==> src/rtl/sigma_irq_pkg.sv <==
// Shared types and constants for the sigma interrupt controller.
package sigma_irq_pkg;

  localparam int unsigned CODE_W = 3;

  typedef enum logic [1:0] {
    IDLE = 2'd0,
    REQ  = 2'd1,
    SVC  = 2'd2
  } irq_state_e;

  localparam logic [1:0] REG_ENABLE  = 2'd0;
  localparam logic [1:0] REG_PENDING = 2'd1;
  localparam logic [1:0] REG_STATUS  = 2'd2;

endpackage

==> src/rtl/sigma_irq_debounce.sv <==
// Per-source 2-flop synchronizer followed by an optional stability filter.
module sigma_irq_debounce
  import sigma_irq_pkg::*;
#(
  parameter logic [15:0] DEBOUNCE_CYCLES = 16'd50000,
  parameter logic        BYPASS          = 1'b0
) (
  input  logic clk_i,
  input  logic arstn_i,
  input  logic src_i,
  output logic level_o
);

  logic        sync1_q, sync2_q;
  logic        level_q, level_d;
  logic [15:0] cnt_q, cnt_d;

  always_ff @(posedge clk_i or negedge arstn_i) begin
    if (!arstn_i) begin
      sync1_q <= 1'b0;
      sync2_q <= 1'b0;
      level_q <= 1'b0;
      cnt_q   <= '0;
    end else begin
      sync1_q <= src_i;
      sync2_q <= sync1_q;
      level_q <= level_d;
      cnt_q   <= cnt_d;
    end
  end

  // The counter holds the number of consecutive differing samples already seen;
  // the level flips on the next differing sample, i.e. DEBOUNCE_CYCLES cycles
  // later than the bypass path.
  always_comb begin
    level_d = level_q;
    cnt_d   = '0;
    if (BYPASS) begin
      level_d = sync2_q;
    end else if (sync2_q != level_q) begin
      if (cnt_q == DEBOUNCE_CYCLES) begin
        level_d = ~level_q;
      end else begin
        cnt_d = cnt_q + 16'd1;
      end
    end
  end

  always_comb level_o = level_q;

endmodule

==> src/rtl/sigma_irq_ctrl.sv <==
// Interrupt controller: filtered edge capture, fixed-priority arbitration and a
// req/ack/eoi handshake towards the sigma CPU, with a small config register port.
module sigma_irq_ctrl
  import sigma_irq_pkg::*;
#(
  parameter int unsigned           NUM_SRC         = 4,
  parameter logic [15:0]           DEBOUNCE_CYCLES = 16'd50000,
  parameter logic [NUM_SRC-1:0]    DEBOUNCE_MASK   = 4'b0001
) (
  input  logic                clk_i,
  input  logic                arstn_i,
  input  logic [NUM_SRC-1:0]  src_i,
  input  logic                cfg_we_i,
  input  logic [1:0]          cfg_addr_i,
  input  logic [31:0]         cfg_wdata_i,
  output logic [31:0]         cfg_rdata_o,
  output logic                irq_req_o,
  output logic [CODE_W-1:0]   irq_code_o,
  input  logic                irq_ack_i,
  input  logic                irq_eoi_i
);

  logic [NUM_SRC-1:0] level, rise, cand;
  logic [NUM_SRC-1:0] level_prev_q;
  logic [NUM_SRC-1:0] enable_q, enable_d;
  logic [NUM_SRC-1:0] pending_q, pending_d;
  logic [CODE_W-1:0]  code_q, code_d, win;
  irq_state_e         state_q, state_d;
  logic               unused_wdata;

  for (genvar gi = 0; gi < NUM_SRC; gi++) begin : g_src
    sigma_irq_debounce #(
      .DEBOUNCE_CYCLES (DEBOUNCE_CYCLES),
      .BYPASS          (~DEBOUNCE_MASK[gi])
    ) u_db (
      .clk_i   (clk_i),
      .arstn_i (arstn_i),
      .src_i   (src_i[gi]),
      .level_o (level[gi])
    );
  end

  always_ff @(posedge clk_i or negedge arstn_i) begin
    if (!arstn_i) begin
      level_prev_q <= '0;
      enable_q     <= '0;
      pending_q    <= '0;
      code_q       <= '0;
      state_q      <= IDLE;
    end else begin
      level_prev_q <= level;
      enable_q     <= enable_d;
      pending_q    <= pending_d;
      code_q       <= code_d;
      state_q      <= state_d;
    end
  end

  always_comb begin
    rise = level & ~level_prev_q;
    cand = pending_q & enable_q;
    win  = '0;
    for (int unsigned i = NUM_SRC; i > 0; i--) begin
      if (cand[i-1]) win = CODE_W'(i - 1);
    end
  end

  always_comb begin
    state_d   = state_q;
    code_d    = code_q;
    enable_d  = enable_q;
    pending_d = pending_q;
    if (cfg_we_i && cfg_addr_i == REG_ENABLE) enable_d = cfg_wdata_i[NUM_SRC-1:0];
    if (cfg_we_i && cfg_addr_i == REG_PENDING) pending_d = pending_d & ~cfg_wdata_i[NUM_SRC-1:0];
    unique case (state_q)
      IDLE: begin
        if (|cand) begin
          code_d  = win;
          state_d = REQ;
        end
      end
      REQ: begin
        if (irq_ack_i) begin
          state_d = SVC;
          for (int unsigned i = 0; i < NUM_SRC; i++) begin
            if (code_q == CODE_W'(i)) pending_d[i] = 1'b0;
          end
        end
      end
      SVC: begin
        if (irq_eoi_i) state_d = IDLE;
      end
      default: state_d = IDLE;
    endcase
    // New edges are merged last so they win over any clear in the same cycle.
    pending_d = pending_d | rise;
  end

  always_comb begin
    cfg_rdata_o = '0;
    case (cfg_addr_i)
      REG_ENABLE:  cfg_rdata_o[NUM_SRC-1:0] = enable_q;
      REG_PENDING: cfg_rdata_o[NUM_SRC-1:0] = pending_q;
      REG_STATUS: begin
        cfg_rdata_o[CODE_W-1:0] = code_q;
        cfg_rdata_o[5:4]        = state_q;
      end
      default: cfg_rdata_o = '0;
    endcase
  end

  always_comb begin
    irq_req_o    = (state_q == REQ);
    irq_code_o   = code_q;
    unused_wdata = ^cfg_wdata_i[31:NUM_SRC];
  end

endmodule

==> config.mk <==
export PLATFORM = ihp-sg13g2
export DESIGN_NAME = sigma_irq_ctrl
export DESIGN_NICKNAME = d
export VERILOG_FILES = /design/src/rtl/sigma_irq_pkg.sv /design/src/rtl/sigma_irq_debounce.sv /design/src/rtl/sigma_irq_ctrl.sv
export SDC_FILE = /design/constraint.sdc
export NUM_CORES = 1
export LEC_CHECK = 0
export BUFFER_PORTS_ARGS = -buffer_cell sg13g2_buf_2
export CAP_MARGIN = 20
export CELL_PAD_IN_SITES_DETAIL_PLACEMENT = 0
export CELL_PAD_IN_SITES_GLOBAL_PLACEMENT = 1
export CORE_MARGIN = 25
export CORE_UTILIZATION = 42
export DETAILED_ROUTE_END_ITERATION = 6
export GPL_ROUTABILITY_DRIVEN = 0
export GPL_TIMING_DRIVEN = 1
export PLACE_DENSITY_LB_ADDON = 0.25
export SLEW_MARGIN = 20
export SYNTH_ARGS = -nofsm -noshare
export SYNTH_HDL_FRONTEND = slang
export SYNTH_SLANG_ARGS = --single-unit
export TNS_END_PERCENT = 1
==> constraint.sdc <==
create_clock -name clk_i -period 2.7 [get_ports clk_i]
set_input_delay 0.54 -clock clk_i [delete_from_list [all_inputs] [get_ports clk_i]]
set_output_delay 0.54 -clock clk_i [all_outputs]
set_load 0.05 [all_outputs]
==> ihp-sg13g2_excerpts/config.mk <==
# Excerpt of ihp-sg13g2/config.mk
# The design's config.mk overrides what is set with ?=.
export DONT_USE_CELLS += \
sg13g2_lgcp_1 \
sg13g2_sighold \
sg13g2_slgcp_1 \
sg13g2_dfrbp_2
export CORE_MARGIN ?= 17.5
export PLACE_DENSITY ?= 0.65
export MIN_ROUTING_LAYER    ?= Metal2
export MAX_ROUTING_LAYER    ?= Metal5
==> ihp-sg13g2_excerpts/tech.lef <==
# Excerpt of ihp-sg13g2/lef/sg13g2_tech.lef
LAYER Metal2
  TYPE ROUTING ;
  DIRECTION VERTICAL ;
  PITCH 0.48 ;
  WIDTH 0.20 ;
END Metal2
LAYER Metal3
  TYPE ROUTING ;
  DIRECTION HORIZONTAL ;
  PITCH 0.42 ;
  WIDTH 0.20 ;
END Metal3
LAYER Metal4
  TYPE ROUTING ;
  DIRECTION VERTICAL ;
  PITCH 0.48 ;
  WIDTH 0.20 ;
END Metal4
LAYER Metal5
  TYPE ROUTING ;
  DIRECTION HORIZONTAL ;
  PITCH 0.42 ;
  WIDTH 0.20 ;
END Metal5
# Excerpt of ihp-sg13g2/lef/sg13g2_stdcell.lef
SITE CoreSite
  CLASS CORE ;
  SIZE 0.48 BY 3.78 ;
END CoreSite
==> ihp-sg13g2_excerpts/setRC.tcl <==
# Excerpt of ihp-sg13g2/setRC.tcl
# Resistance in kohm and capacitance in pF, per um of wire. Final timing uses extracted values instead.
set_layer_rc -layer Metal2 -resistance 2.53519E-03 -capacitance 1.69121E-04
set_layer_rc -layer Metal3 -resistance 1.54329E-03 -capacitance 1.82832E-04
set_layer_rc -layer Metal4 -resistance 6.31424E-04 -capacitance 1.66454E-04
set_layer_rc -layer Metal5 -resistance 6.84051E-04 -capacitance 8.57431E-05
set_wire_rc -signal -resistance 2.07259E-03 -capacitance 1.73072E-04
set_wire_rc -clock -resistance 2.48603E-03 -capacitance 1.44812E-04
==> ihp-sg13g2_excerpts/cells.lib <==
/* Parts of the Liberty data used for synthesis and timing (excerpt, values as in the source). It
   holds, for a selection of cell families, the type with the most total area after synthesis of run
   1. Some cells of the worst setup path after synthesis of run 1 are included. Delay tables are
   given for some arcs of that path, cut to the rows and columns near its slews and loads. Of an
   arc's conditions, only those that set its delay on the path are kept. The other tables are
   samples, cut to their first index points. Everything else is left out. */
/* ihp-sg13g2/lib/sg13g2_stdcell_typ_1p20V_25C.lib */
library (sg13g2_stdcell_typ_1p20V_25C) {
  delay_model : table_lookup;
  capacitive_load_unit (1,pf);
  leakage_power_unit : "1pW";
  time_unit : "1ns";
  voltage_unit : "1V";
  input_threshold_pct_fall : 50;
  input_threshold_pct_rise : 50;
  nom_temperature : 25;
  nom_voltage : 1.2;
  output_threshold_pct_fall : 50;
  output_threshold_pct_rise : 50;
  slew_lower_threshold_pct_fall : 20;
  slew_lower_threshold_pct_rise : 20;
  slew_upper_threshold_pct_fall : 80;
  slew_upper_threshold_pct_rise : 80;
  operating_conditions (sg13g2_stdcell_typ_1p20V_25C) {
    process : 1;
    temperature : 25;
    voltage : 1.2;
  }
  power_lut_template (POWER_7x7ds1) {
    variable_1 : input_transition_time;
    variable_2 : total_output_net_capacitance;
  }
  lu_table_template (TIMING_DELAY_7x7ds1) {
    variable_1 : input_net_transition;
    variable_2 : total_output_net_capacitance;
  }
  power_lut_template (passive_POWER_7x1ds1) {
    variable_1 : input_transition_time;
  }
  cell (sg13g2_a21oi_1) {
    area : 9.072;
    pin (Y) {
      direction : "output";
      function : "!((A1*A2)+B1)";
      max_capacitance : 0.3;
      timing () {
        related_pin : "B1";
        timing_sense : negative_unate;
        timing_type : combinational;
        when : "(A1 * !A2)";
        cell_fall (TIMING_DELAY_7x7ds1) {
          index_1 ("0.0186, 0.0966, 0.174");
          index_2 ("0.001, 0.0234");
          values ( \
            "0.0222611, 0.0743531", \
            "0.0440485, 0.120523", \
            "0.0556424, 0.155019" \
          );
        }
      }
    }
    pin (A1) {
      direction : "input";
      capacitance : 0.00301392;
    }
    pin (A2) {
      direction : "input";
      capacitance : 0.00304949;
    }
    pin (B1) {
      direction : "input";
      capacitance : 0.00287829;
    }
  }
  cell (sg13g2_buf_1) {
    area : 7.2576;
    cell_leakage_power : 110.317;
    pin (X) {
      direction : "output";
      function : "A";
      max_capacitance : 0.3;
      timing () {
        related_pin : "A";
        timing_sense : positive_unate;
        timing_type : combinational;
        cell_fall (TIMING_DELAY_7x7ds1) {
          index_1 ("0.0186, 0.0966, 0.174");
          index_2 ("0.0234, 0.039, 0.0648");
          values ( \
            "0.107891, 0.142774, 0.200168", \
            "0.142136, 0.177085, 0.234525", \
            "0.163464, 0.198522, 0.256115" \
          );
        }
      }
      internal_power () {
        related_pin : "A";
        rise_power (POWER_7x7ds1) {
          index_1 ("0.0186, 0.0966");
          index_2 ("0.001, 0.0234, 0.039");
          values ( \
            "0.00571442, 0.00612442, 0.00611389", \
            "0.00544305, 0.00577911, 0.00585591" \
          );
        }
      }
    }
    pin (A) {
      direction : "input";
      capacitance : 0.00226339;
    }
  }
  cell (sg13g2_dfrbpq_1) {
    area : 48.9888;
    cell_leakage_power : 510.516;
    pin (Q) {
      direction : "output";
      function : "IQ";
      max_capacitance : 0.3;
    }
    pin (CLK) {
      direction : "input";
      capacitance : 0.00276968;
      internal_power () {
        rise_power (passive_POWER_7x1ds1) {
          index_1 ("0.0186, 0.0966");
          values ( \
            "0.0110468, 0.0106605" \
          );
        }
      }
    }
    pin (D) {
      direction : "input";
      capacitance : 0.00141962;
    }
    pin (RESET_B) {
      direction : "input";
      capacitance : 0.00508666;
    }
    ff (IQ,IQN) {
      clear : "RESET_B'";
      clocked_on : "CLK";
      next_state : "D";
    }
  }
  cell (sg13g2_mux2_1) {
    area : 18.144;
    cell_leakage_power : 246.339;
    pin (X) {
      direction : "output";
      function : "(!S*A0)+(S*A1)";
      max_capacitance : 0.3;
    }
    pin (A0) {
      direction : "input";
      capacitance : 0.00278055;
    }
    pin (A1) {
      direction : "input";
      capacitance : 0.00288461;
    }
    pin (S) {
      direction : "input";
      capacitance : 0.00505031;
    }
  }
  cell (sg13g2_nor2_1) {
    area : 7.2576;
    cell_leakage_power : 82.9235;
    pin (Y) {
      direction : "output";
      function : "!(A+B)";
      max_capacitance : 0.3;
    }
    pin (A) {
      direction : "input";
      capacitance : 0.00304068;
    }
    pin (B) {
      direction : "input";
      capacitance : 0.00291906;
    }
  }
  cell (sg13g2_nor2b_1) {
    area : 9.072;
    pin (Y) {
      direction : "output";
      function : "!(A+!B_N)";
      max_capacitance : 0.3;
      timing () {
        related_pin : "A";
        timing_sense : negative_unate;
        timing_type : combinational;
        cell_rise (TIMING_DELAY_7x7ds1) {
          index_1 ("0.0186, 0.0966");
          index_2 ("0.001, 0.0234");
          values ( \
            "0.035322, 0.168088", \
            "0.0582541, 0.20336" \
          );
        }
      }
    }
    pin (A) {
      direction : "input";
      capacitance : 0.00292348;
    }
    pin (B_N) {
      direction : "input";
      capacitance : 0.00226593;
    }
  }
  cell (sg13g2_o21ai_1) {
    area : 9.072;
    pin (Y) {
      direction : "output";
      function : "!((A1+A2)*B1)";
      max_capacitance : 0.3;
      timing () {
        related_pin : "A2";
        timing_sense : negative_unate;
        timing_type : combinational;
        cell_rise (TIMING_DELAY_7x7ds1) {
          index_1 ("0.0186, 0.0966, 0.174");
          index_2 ("0.039, 0.0648");
          values ( \
            "0.323736, 0.501108", \
            "0.359716, 0.537206", \
            "0.394957, 0.572486" \
          );
        }
      }
    }
    pin (A1) {
      direction : "input";
      capacitance : 0.00337155;
    }
    pin (A2) {
      direction : "input";
      capacitance : 0.0033406;
    }
    pin (B1) {
      direction : "input";
      capacitance : 0.00320963;
    }
  }
  cell (sg13g2_xnor2_1) {
    area : 14.5152;
    cell_leakage_power : 194.767;
    pin (Y) {
      direction : "output";
      function : "!(A^B)";
      max_capacitance : 0.3;
    }
    pin (A) {
      direction : "input";
      capacitance : 0.00562179;
    }
    pin (B) {
      direction : "input";
      capacitance : 0.00508831;
    }
  }
}
Use of the excerpt's cells after synthesis of run 1 --
Cells by type:
- dfrbpq_1 | number 44, area 2155.5 um^2
- buf_1 | number 30, area 217.7 um^2
- xnor2_1 | number 11, area 159.7 um^2
- nor2_1 | number 21, area 152.4 um^2
- mux2_1 | number 6, area 108.9 um^2
- o21ai_1 | number 10, area 90.7 um^2
- nor2b_1 | number 9, area 81.6 um^2
- a21oi_1 | number 6, area 54.4 um^2
- other types (18) | number 72, area 691.2 um^2
- all cells | number 209, area 3712.1 um^2

Worst setup path after synthesis of run 1, arc by arc --
Ideal clock, no wire load.
Start of the path: path type input to output, arrival at the input port 0.5400 ns
Arcs:
- buf_1 | timing arc A->X, transitions fall->fall, input transition 0.0000 ns, load capacitance 0.0255 pF, cell delay 0.1044 ns
- nor2b_1 | timing arc A->Y, transitions fall->rise, input transition 0.0860 ns, load capacitance 0.0030 pF, cell delay 0.0676 ns
- a21oi_1 | timing arc B1->Y, transitions rise->fall, input transition 0.0565 ns, load capacitance 0.0032 pF, cell delay 0.0390 ns
- o21ai_1 | timing arc A2->Y, transitions fall->rise, input transition 0.0713 ns, load capacitance 0.0500 pF, cell delay 0.4237 ns
At the end point: arrival time 1.1748 ns, required time 2.1600 ns, path slack 0.9852 ns

==> results.ini, run 1 <==
[clocking]
h-tree-depth=3
clock_path_buffers=2
cts_tree=done
root_buffer=buf_4
clk_pin_slew_ns=0.04
numCtsBuffers=9
worstSkewPairLatency_ns=0.23
cts_setup_buffers=0
clkSinkCount=44
ctsResizeCount=0
ctsHoldBuffers=0

[timing]
finClkSkew_ns=0.00417
rsz0062_at_grt=false
finalWorstSetupSlack_ns=1.01
setup_viol=0
drv_fanout=0
fin_crit_ns=1.69
setup_tns_ns=0
finalHoldViolCount=0
worst_pin_slew_ns=0.363
relSlewSlack_pct=85.5
finalCritPeriodShare_pct=62.6
fmax_ghz=0.592
slew_violations=0

[grt]
track_usage_pct=4.06
grt_max_degree=9
grt-ovfl-total=0
metal4_usage_pct=0
grt_pass1_vias=1416
antenna_found_initial=0
grt.busiest_layer=Metal2
metal2_usage_pct=10.8
metal3_usage_pct=5.95
grt_first_pass_wirelength_um=9240

[placed_design]
pre_cts_slack_ns=1.01
placed_area_um2=3960
io_buffers=23
hpwl_um=4700

[logic_synthesis]
syn-instance-count=209
syn_avg_cell_area_um2=17.8
syn-cell-area_um2=3710
seq_area_frac_synth_pct=58.1
ys_warn_count=1
synthDistinctLibCells=26
synth-seq-cells=44

[layout]
area.growth.synth_to_final_pct=10.8
final_area_um2=4110
antenna_cells=0
drive_gt1_share_pct=14.0
fin_nets=291

[detailed_routing]
dr.first_iter.drc_count=97
wl_per_cell_um=24.2
routed_wl_um=6040
drc=0
via_count=1353
final_antenna_net_count=0
via_per_inst=5.41
dr.pass1.iters=4

[floorplanning]
fp-row-count=24
die_area_um2=20700
die_y_um=144
die_w_um=144
ios=79
coreArea_um2=8450
tap_cells=0
initial_core_util_pct=43.9

[worst_hold_path]
hold_path_class=flip-flop to flip-flop

[setup_path]
startpoint_type=input port
required_ns=2.16
worstSetupEndpointType=output pin
cp_max_fo=6
crit_type=input port to output pin
crit_arrival_ns=1.15

[pwr]
p_leak_nw=284
ir_worst_vdd_mv=3.42
powerDensity_nw_per_um2=373

[flow_run]
maxCapViolations=0

[status]
outcome=finished, final reports clean

## layer usage
metal / part of all wire (%) / wire (um) / vias up
Metal5: 0 / 0 / -
Metal4: 0.28 / 17 / 0
Metal3: 42 / 2530 / 10
Metal2: 58 / 3490 / 573
Metal1: - / - / 770
## synthesized netlist by cell type
master	instances	area (um^2)
a21oi_1	6	54.4
a221oi_1	1	14.5
a22oi_1	3	32.5
and2_1	4	36.3
and3_1	1	12.7
and4_1	1	14.5
and4_2	1	16.3
buf_1	30	218
dfrbpq_1	44	2160
inv_1	7	38.1
mux2_1	6	109
nand2_1	12	87.1
nand2b_1	5	45.4
nand3_1	12	109
nand4_1	9	98.0
nor2_1	21	152
nor2b_1	9	81.6
nor3_1	5	45.4
nor4_1	3	32.7
nor4_2	1	21.8
o21ai_1	10	90.7
or2_1	1	9.07
or3_1	1	12.7
tielo	1	7.26
xnor2_1	11	160
xor2_1	4	58.1
## path summary, 6_finish.rpt
kind                                                  startpoint                                end  slack (ns)  depth (start not counted)
worst max-delay path                               cfg_addr_i[0]                     cfg_rdata_o[1]        1.01                          5
worst min-delay path             g_src[2].u_db.level_d$_DFF_PN0_    g_src[2].u_db.level_o$_DFF_PN0_        0.20                          0
worst max register to register  g_src[0].u_db.cnt_q[0]$_DFF_PN0_  g_src[0].u_db.cnt_q[13]$_DFF_PN0_        1.50                          4
worst min register to register   g_src[2].u_db.level_d$_DFF_PN0_    g_src[2].u_db.level_o$_DFF_PN0_        0.20                          0
max in group asynchronous                                arstn_i    g_src[0].u_db.sync2_q$_DFF_PN0_        1.52                          4
min in group asynchronous                                arstn_i   g_src[0].u_db.cnt_q[7]$_DFF_PN0_        0.52                          1
## where the power goes
part / switching (mW) / total [mW] / internal [mW]
clock network: 0.139 / 0.266 / 0.127
logic: 0.176 / 0.263 / 0.0866
registers: 0.0458 / 1.01 / 0.961
## cell usage in the layout (no fill, tap or decap), types with 10 or more instances in the layout
cell type	n
dfrbpq_1	44
inv_1	11
nand3_1	12
nor2_1	21
buf_2	24
nand2_1	12
xnor2_1	11
o21ai_1	10
tielo	27
## area by class of cell
| cell class | instances | area (um^2) |
|---|---|---|
| fill | 510 | 4340 |
| sequential | 44 | 2160 |
| multi-input combinational | 127 | 1290 |
| timing repair buffer | 32 | 276 |
| tie | 27 | 196 |
| clock buffer | 9 | 131 |
| inverter | 7 | 38.1 |
| clock inverter | 4 | 21.8 |
## registers in the layout, indices dropped and copies added (netlist names), 2 cells and up
name,flops
pending_q,4
irq_code_o,2
state_q,2
g_src.u_db.level_d,3
g_src.u_db.sync1_q,4
g_src.u_db.level_o,4
g_src.u_db.cnt_q,16
enable_q,4
level_prev_q,4
## cells by family (layout without fill, tap and decap cells)
| kind of cell | count (synthesis) | after routing | synth area share, % |
|---|---|---|---|
| AOI/OAI and AO/OA | 20 | 20 | 5.18 |
| xor gates and xnor gates | 15 | 15 | 5.87 |
| buffers and inverters | 37 | 52 | 6.89 |
| DFF | 44 | 44 | 58.1 |
| muxes | 6 | 6 | 2.93 |
| other | 1 | 27 | 0.196 |
| and+or+nand+nor | 86 | 86 | 20.9 |
## metrics by stage
stage	std cells	utilization, %	power [mW]	hold slack, ns
floorplan	235	-	1.21	0.184
global placement	237	46.9	1.28	0.184
detailed placement	237	46.9	1.28	0.184
CTS	250	48.7	1.55	0.196
global route	250	48.7	1.60	0.199
finish	250	48.7	1.54	0.195
## worst max-delay path: stages
cell and delay [ns]:
buf_2 0.06, nor2b_1 0.23, nand2_1 0.11, o21ai_1 0.05, buf_2 0.16
No activity file was read; power rests on OpenSTA's default activity.
==> run 2, diff against run 1 <==
--- a/config.mk
+++ b/config.mk
@@ -10,7 +10,7 @@
 export CELL_PAD_IN_SITES_DETAIL_PLACEMENT = 0
 export CELL_PAD_IN_SITES_GLOBAL_PLACEMENT = 1
 export CORE_MARGIN = 25
-export CORE_UTILIZATION = 42
+export CORE_UTILIZATION = 35
 export DETAILED_ROUTE_END_ITERATION = 6
 export GPL_ROUTABILITY_DRIVEN = 0
 export GPL_TIMING_DRIVEN = 1
==> constraint.sdc (replaced) <==
create_clock -name clk_i -period 1.5 [get_ports clk_i]
set_input_delay 0.3 -clock clk_i [delete_from_list [all_inputs] [get_ports clk_i]]
set_output_delay 0.3 -clock clk_i [all_outputs]
set_load 0.05 [all_outputs]
==> run 2 against run 1 <==
Largest cell class unchanged; via count is 6.4% higher; hold slack worse by 0.043 ns; cell area about the same; critical path type is now flip-flop to flip-flop; sequential power up 80%; die area up 13%; register-to-register slack got worse by 1.2 ns; count of clock-buffer cells in the layout is the same; routed wire length increased by 4.7%; sequential cell count did not move.
==> results.ini, run 2 (synthesis gave the netlist of run 1 again) <==
[status]
outcome=finished, final reports clean  ; unchanged

[timing]
worst_pin_slew_ns=0.379  ; was 0.363 ns
finalHoldViolCount=0  ; unchanged
setup_tns_ns=0  ; unchanged
slew_violations=0  ; unchanged
rsz0062_at_grt=false  ; unchanged
finalCritPeriodShare_pct=81.4
fmax_ghz=0.819
drv_fanout=0  ; unchanged
setup_viol=0  ; unchanged
relSlewSlack_pct=84.9  ; was 85.5%
fin_crit_ns=1.22
finClkSkew_ns=0.00375  ; was 0.00417 ns

[setup_path]
worstSetupEndpointType=flip-flop  ; was output pin
crit_arrival_ns=1.33  ; was 1.15 ns
critPathBufInv=0  ; was 2
required_ns=1.61  ; was 2.16 ns
crit_type=flip-flop to flip-flop  ; was input port to output pin
startpoint_type=flip-flop  ; was input port
cp_slowest_cell=nand4_1  ; was nor2b_1
cp_max_fo=7  ; was 6
crit_chain=nand4_1, nor4_1, xnor2_1, nor2_1  ; was buf_2, nor2b_1, nand2_1, o21ai_1, buf_2
slowest_delay_ns=0.37  ; was 0.23 ns
cp_top_family=simple AND/OR/NAND/NOR gates  ; unchanged

[layout]
largest_reg_flops=16  ; unchanged
layout_common_cells=44 x dfrbpq_1, 27 x tielo, 26 x buf_2  ; was 44 x dfrbpq_1, 27 x tielo, 24 x buf_2
area.growth.synth_to_final_pct=10.9  ; was 10.8%
regMostFlops=g_src.u_db.cnt_q  ; unchanged
fin_nets=291  ; unchanged
final_common_cell=dfrbpq_1  ; unchanged
antenna_cells=0  ; unchanged
drive_gt1_share_pct=14.8  ; was 14.0%
layout.cells.non_filler=250  ; unchanged

[floorplanning]
ios=79  ; unchanged
die_y_um=153  ; was 144 um
fp-row-count=26  ; was 24
die_w_um=153  ; was 144 um
coreArea_um2=10000  ; was 8450 um^2
tap_cells=0  ; unchanged
die_area_um2=23400  ; was 20700 um^2
initial_core_util_pct=36.9  ; was 43.9%

[detailed_routing]
routed_wl_um=6320  ; was 6040 um
drc=0  ; unchanged
wl_per_cell_um=25.3  ; was 24.2 um
via_per_inst=5.76  ; was 5.41
dr.pass1.iters=4  ; unchanged
wl_metal2_um=3070  ; was 3490 um
metal3_wirelength_um=3230  ; was 2530 um
routed-wl-metal4_um=15  ; was 17 um
dr.first_iter.drc_count=61  ; was 97
final_antenna_net_count=0  ; unchanged
via_count=1439  ; was 1353

[clocking]
worstSkewPairLatency_ns=0.23  ; about the same
cts_setup_buffers=0  ; unchanged
root_buffer=buf_4  ; unchanged
h-tree-depth=3  ; unchanged
clkSinkCount=44  ; unchanged
clock_path_buffers=2  ; unchanged
ctsResizeCount=0  ; unchanged
ctsHoldBuffers=0  ; unchanged
clk_pin_slew_ns=0.05  ; was 0.04 ns
cts_tree=done  ; unchanged
numCtsBuffers=9  ; unchanged

[placed_design]
dp.cells=237  ; unchanged
hpwl_um=4850  ; was 4700 um
io_buffers=23  ; unchanged

[grt]
grt_first_pass_wirelength_um=10100  ; was 9240 um
track_usage_pct=3.93  ; was 4.06%
grt_max_degree=9  ; unchanged
antenna_found_initial=0  ; unchanged
grt-ovfl-total=0  ; unchanged
grt_pass1_vias=1542  ; was 1416

[pwr]
p_leak_nw=382  ; was 284 nW
powerDensity_nw_per_um2=675  ; was 373 nW/um^2
ir_worst_vdd_mv=4.21  ; was 3.42 mV

[worst_hold_path]
hold_path_class=input port to flip-flop  ; was flip-flop to flip-flop

[flow_run]
maxCapViolations=0  ; unchanged

run 2: changes by cell type in the layout (fill, tap and decap cells not counted):
cell,previous run,this run
buf_1,8,6
buf_2,24,26
run 2: worst paths after layout:
path                                                endpoint  slack [ns]                             start  cells after the start
max                        g_src[0].u_db.cnt_q[14]$_DFF_PN0_        0.28  g_src[0].u_db.cnt_q[0]$_DFF_PN0_                      4
min in group asynchronous   g_src[0].u_db.cnt_q[7]$_DFF_PN0_        0.30                           arstn_i                      1
min reg2reg                  g_src[1].u_db.level_o$_DFF_PN0_        0.19   g_src[1].u_db.level_d$_DFF_PN0_                      0
max in group asynchronous            enable_q[2]$_DFFE_PN0P_        0.81                           arstn_i                      3
max reg2reg                g_src[0].u_db.cnt_q[14]$_DFF_PN0_        0.28  g_src[0].u_db.cnt_q[0]$_DFF_PN0_                      4
min                          g_src[0].u_db.sync1_q$_DFF_PN0_        0.15                          src_i[0]                      1
run 2: final cells by class:
class	instances	area, um^2
clock inverter	4	21.8
tie	27	196
timing repair buffer	32	279
multi-input combinational	127	1290
fill	639	5930
inverter	7	38.1
clock buffer	9	131
sequential	44	2160
run 2: layer usage:
layer   track usage, %  vias to the layer above  share of wire [%]
Metal1               -                      772                  -
Metal2            9.34                      656                 49
Metal3            6.66                        9                 51
Metal4               0                        2               0.24
Metal5               0                        -              0.016
run 2: worst reg2reg max path: cells and delay by family, from the launching register on:
kind	cells	stage delay, ns
and+or+nand+nor	3	0.69
xor gates and xnor gates	1	0.14
DFF	1	0.26
run 2: stage by stage:
stage	worst slack [ns]	util (%)	hold slack [ns]	power (mW)	cell area [um^2]
2_1_floorplan	0.265	-	0.184	2.18	3900
4_1_cts	0.278	41.0	0.142	2.80	4120
3_3_place_gp	0.271	39.4	0.184	2.31	3960
5_1_grt	0.181	41.0	0.119	2.91	4120
3_5_place_dp	0.284	39.4	0.184	2.31	3960
6_report	0.279	41.0	0.152	2.78	4120
run 2: where the power goes:
group          total [mW]  switching (mW)  internal, mW
registers            1.82          0.0889          1.73
clock network       0.484           0.255         0.228
logic               0.475           0.319         0.156
==> run 3, diff against run 2 <==
--- a/config.mk
+++ b/config.mk
@@ -10,7 +10,7 @@
 export CELL_PAD_IN_SITES_DETAIL_PLACEMENT = 0
 export CELL_PAD_IN_SITES_GLOBAL_PLACEMENT = 1
 export CORE_MARGIN = 25
-export CORE_UTILIZATION = 35
+export CORE_UTILIZATION = 39
 export DETAILED_ROUTE_END_ITERATION = 6
 export GPL_ROUTABILITY_DRIVEN = 0
 export GPL_TIMING_DRIVEN = 1
==> constraint.sdc (replaced) <==
create_clock -name clk_i -period 1.2 [get_ports clk_i]
set_input_delay 0.24 -clock clk_i [delete_from_list [all_inputs] [get_ports clk_i]]
set_output_delay 0.24 -clock clk_i [all_outputs]
set_load 0.05 [all_outputs]
==> run 3 against run 2 <==
Core utilization is 4.8 points higher; final cell count is 4.0% higher; die area is 7.0% lower; clock power is 25% higher; combinational power is 27% higher; largest cell class unchanged; sequential power is 25% higher; critical path type is now flip-flop to output pin; cell area is 1.9% higher; total power is 25% higher; count of clock-buffer cells in the layout stayed put; routed wire length is 0.87% lower; clock skew is 0.0018 ns higher.
==> results.ini, run 3 (synthesis gave the netlist of run 1 again) <==
[status]
outcome=finished, final reports clean  ; unchanged

[clocking]
ctsHoldBuffers=0  ; unchanged
clkSinkCount=44  ; unchanged
clk_pin_slew_ns=0.04  ; was 0.05 ns
worstSkewPairLatency_ns=0.23  ; about the same
root_buffer=buf_4  ; unchanged
cts_setup_buffers=0  ; unchanged
ctsResizeCount=0  ; unchanged
cts_tree=done  ; unchanged
clock_path_buffers=2  ; unchanged
numCtsBuffers=9  ; unchanged
h-tree-depth=3  ; unchanged

[detailed_routing]
via_per_inst=5.52  ; was 5.76
routed-wl-metal4_um=52  ; was 15 um
drc=0  ; unchanged
wl_metal2_um=3310  ; was 3070 um
dr.first_iter.drc_count=96  ; was 61
via_count=1436  ; was 1439
final_antenna_net_count=0  ; unchanged
dr.pass1.iters=4  ; unchanged
routed_wl_um=6270  ; was 6320 um
metal3_wirelength_um=2910  ; was 3230 um
wl_per_cell_um=24.1  ; was 25.3 um

[layout]
final_util_pct=45.8  ; was 41.0%
fin_nets=301  ; was 291
drive_gt1_share_pct=14.6  ; was 14.8%
layout.cells.non_filler=260  ; was 250
area.growth.synth_to_final_pct=13.0  ; was 10.9%
largest_reg_flops=16  ; unchanged
layout_common_cells=44 x dfrbpq_1, 27 x tielo, 26 x buf_2  ; unchanged
final_common_cell=dfrbpq_1  ; unchanged
regMostFlops=g_src.u_db.cnt_q  ; unchanged
antenna_cells=0  ; unchanged

[floorplanning]
initial_core_util_pct=40.5  ; was 36.9%
tap_cells=0  ; unchanged
die_area_um2=21800  ; was 23400 um^2
coreArea_um2=9160  ; was 10000 um^2
die_w_um=148  ; was 153 um
die_y_um=148  ; was 153 um
fp-row-count=25  ; was 26
ios=79  ; unchanged

[grt]
grt_first_pass_wirelength_um=9830  ; was 10100 um
track_usage_pct=4.15  ; was 3.93%
grt_max_degree=9  ; unchanged
antenna_found_initial=0  ; unchanged
grt_pass1_vias=1570  ; was 1542
grt-ovfl-total=0  ; unchanged

[setup_path]
cp_top_family=flip-flops  ; was simple AND/OR/NAND/NOR gates
worstSetupEndpointType=output pin  ; was flip-flop
ff2ff_path_depth=5  ; was 4
cp_max_fo=6  ; was 7
startpoint_type=flip-flop  ; unchanged
critPathBufInv=1  ; was 0
crit_chain=nor2b_1, buf_2  ; was nand4_1, nor4_1, xnor2_1, nor2_1
crit_type=flip-flop to output pin  ; was flip-flop to flip-flop
required_ns=0.96  ; was 1.61 ns
slowest_delay_ns=0.22  ; was 0.37 ns
path_depth=2  ; was 4
cp_slowest_cell=dfrbpq_1  ; was nand4_1
crit_arrival_ns=0.85  ; was 1.33 ns

[timing]
finalHoldViolCount=0  ; unchanged
slew_violations=0  ; unchanged
rsz0062_at_grt=false  ; unchanged
fin_crit_ns=1.09
worst_pin_slew_ns=0.196  ; was 0.379 ns
fmax_ghz=0.914
setup_tns_ns=0  ; unchanged
finalWorstSetupSlack_ns=0.106  ; was 0.279 ns
finClkSkew_ns=0.00557  ; was 0.00375 ns
setup_viol=0  ; unchanged
relSlewSlack_pct=92.2  ; was 84.9%
finalCritPeriodShare_pct=91.2
drv_fanout=0  ; unchanged

[pwr]
total_power_mw=3.47  ; was 2.78 mW
p_leak_nw=327  ; was 382 nW
ir_worst_vdd_mv=5.10  ; was 4.21 mV
powerDensity_nw_per_um2=828  ; was 675 nW/um^2

[placed_design]
dp.cells=247  ; was 237
hpwl_um=4870  ; was 4850 um
io_buffers=23  ; unchanged
pre_cts_slack_ns=0.152  ; was 0.284 ns

[flow_run]
maxCapViolations=0  ; unchanged

[worst_hold_path]
hold_path_class=input port to flip-flop  ; unchanged
whs_path_depth=1  ; unchanged

==> run 3: changes by cell type in the layout (fill, tap and decap cells not counted), sizes merged <==
cell and delta:
buf +10
==> run 3: through the flow <==
stage	hold WS [ns]	area, um^2
after floorplan	0.184	3900
after global placement	0.184	4040
final	0.0990	4190
after detailed placement	0.184	4040
after global routing	0.0677	4190
after CTS	0.0870	4190
==> run 3: worst paths after layout <==
check / start / end / slack [ns]
max: state_q[0]$_DFFE_PN0P_ / irq_req_o / 0.11
min: src_i[3] / g_src[3].u_db.sync1_q$_DFF_PN0_ / 0.1
max reg2reg: g_src[0].u_db.cnt_q[10]$_DFF_PN0_ / g_src[0].u_db.cnt_q[9]$_DFF_PN0_ / 0.14
min reg2reg: g_src[2].u_db.level_d$_DFF_PN0_ / g_src[2].u_db.level_o$_DFF_PN0_ / 0.20
max in group asynchronous: arstn_i / g_src[0].u_db.cnt_q[10]$_DFF_PN0_ / 0.64
min in group asynchronous: arstn_i / g_src[0].u_db.sync1_q$_DFF_PN0_ / 0.23
==> run 3: cell type report <==
cell class	count	area, um^2
Sequential cell	44	2160
Inverter	7	38.1
Clock inverter	4	21.8
Multi-Input combinational cell	127	1290
Clock buffer	9	131
Fill cell	543	4970
Timing Repair Buffer	42	359
Tie cell	27	196
==> run 3: where the power goes <==
group          total, mW  switching, mW  internal, mW
logic              0.601          0.402         0.200
registers           2.27          0.105          2.16
clock network      0.605          0.319         0.285
==> run 3: routing by layer <==
layer / part of all wire, % / global-route usage, % / up-vias
Metal1: - / - / 791
Metal2: 53 / 10.2 / 630
Metal3: 46 / 6.75 / 15
Metal4: 0.83 / 0 / 0
Metal5: 0 / 0 / -
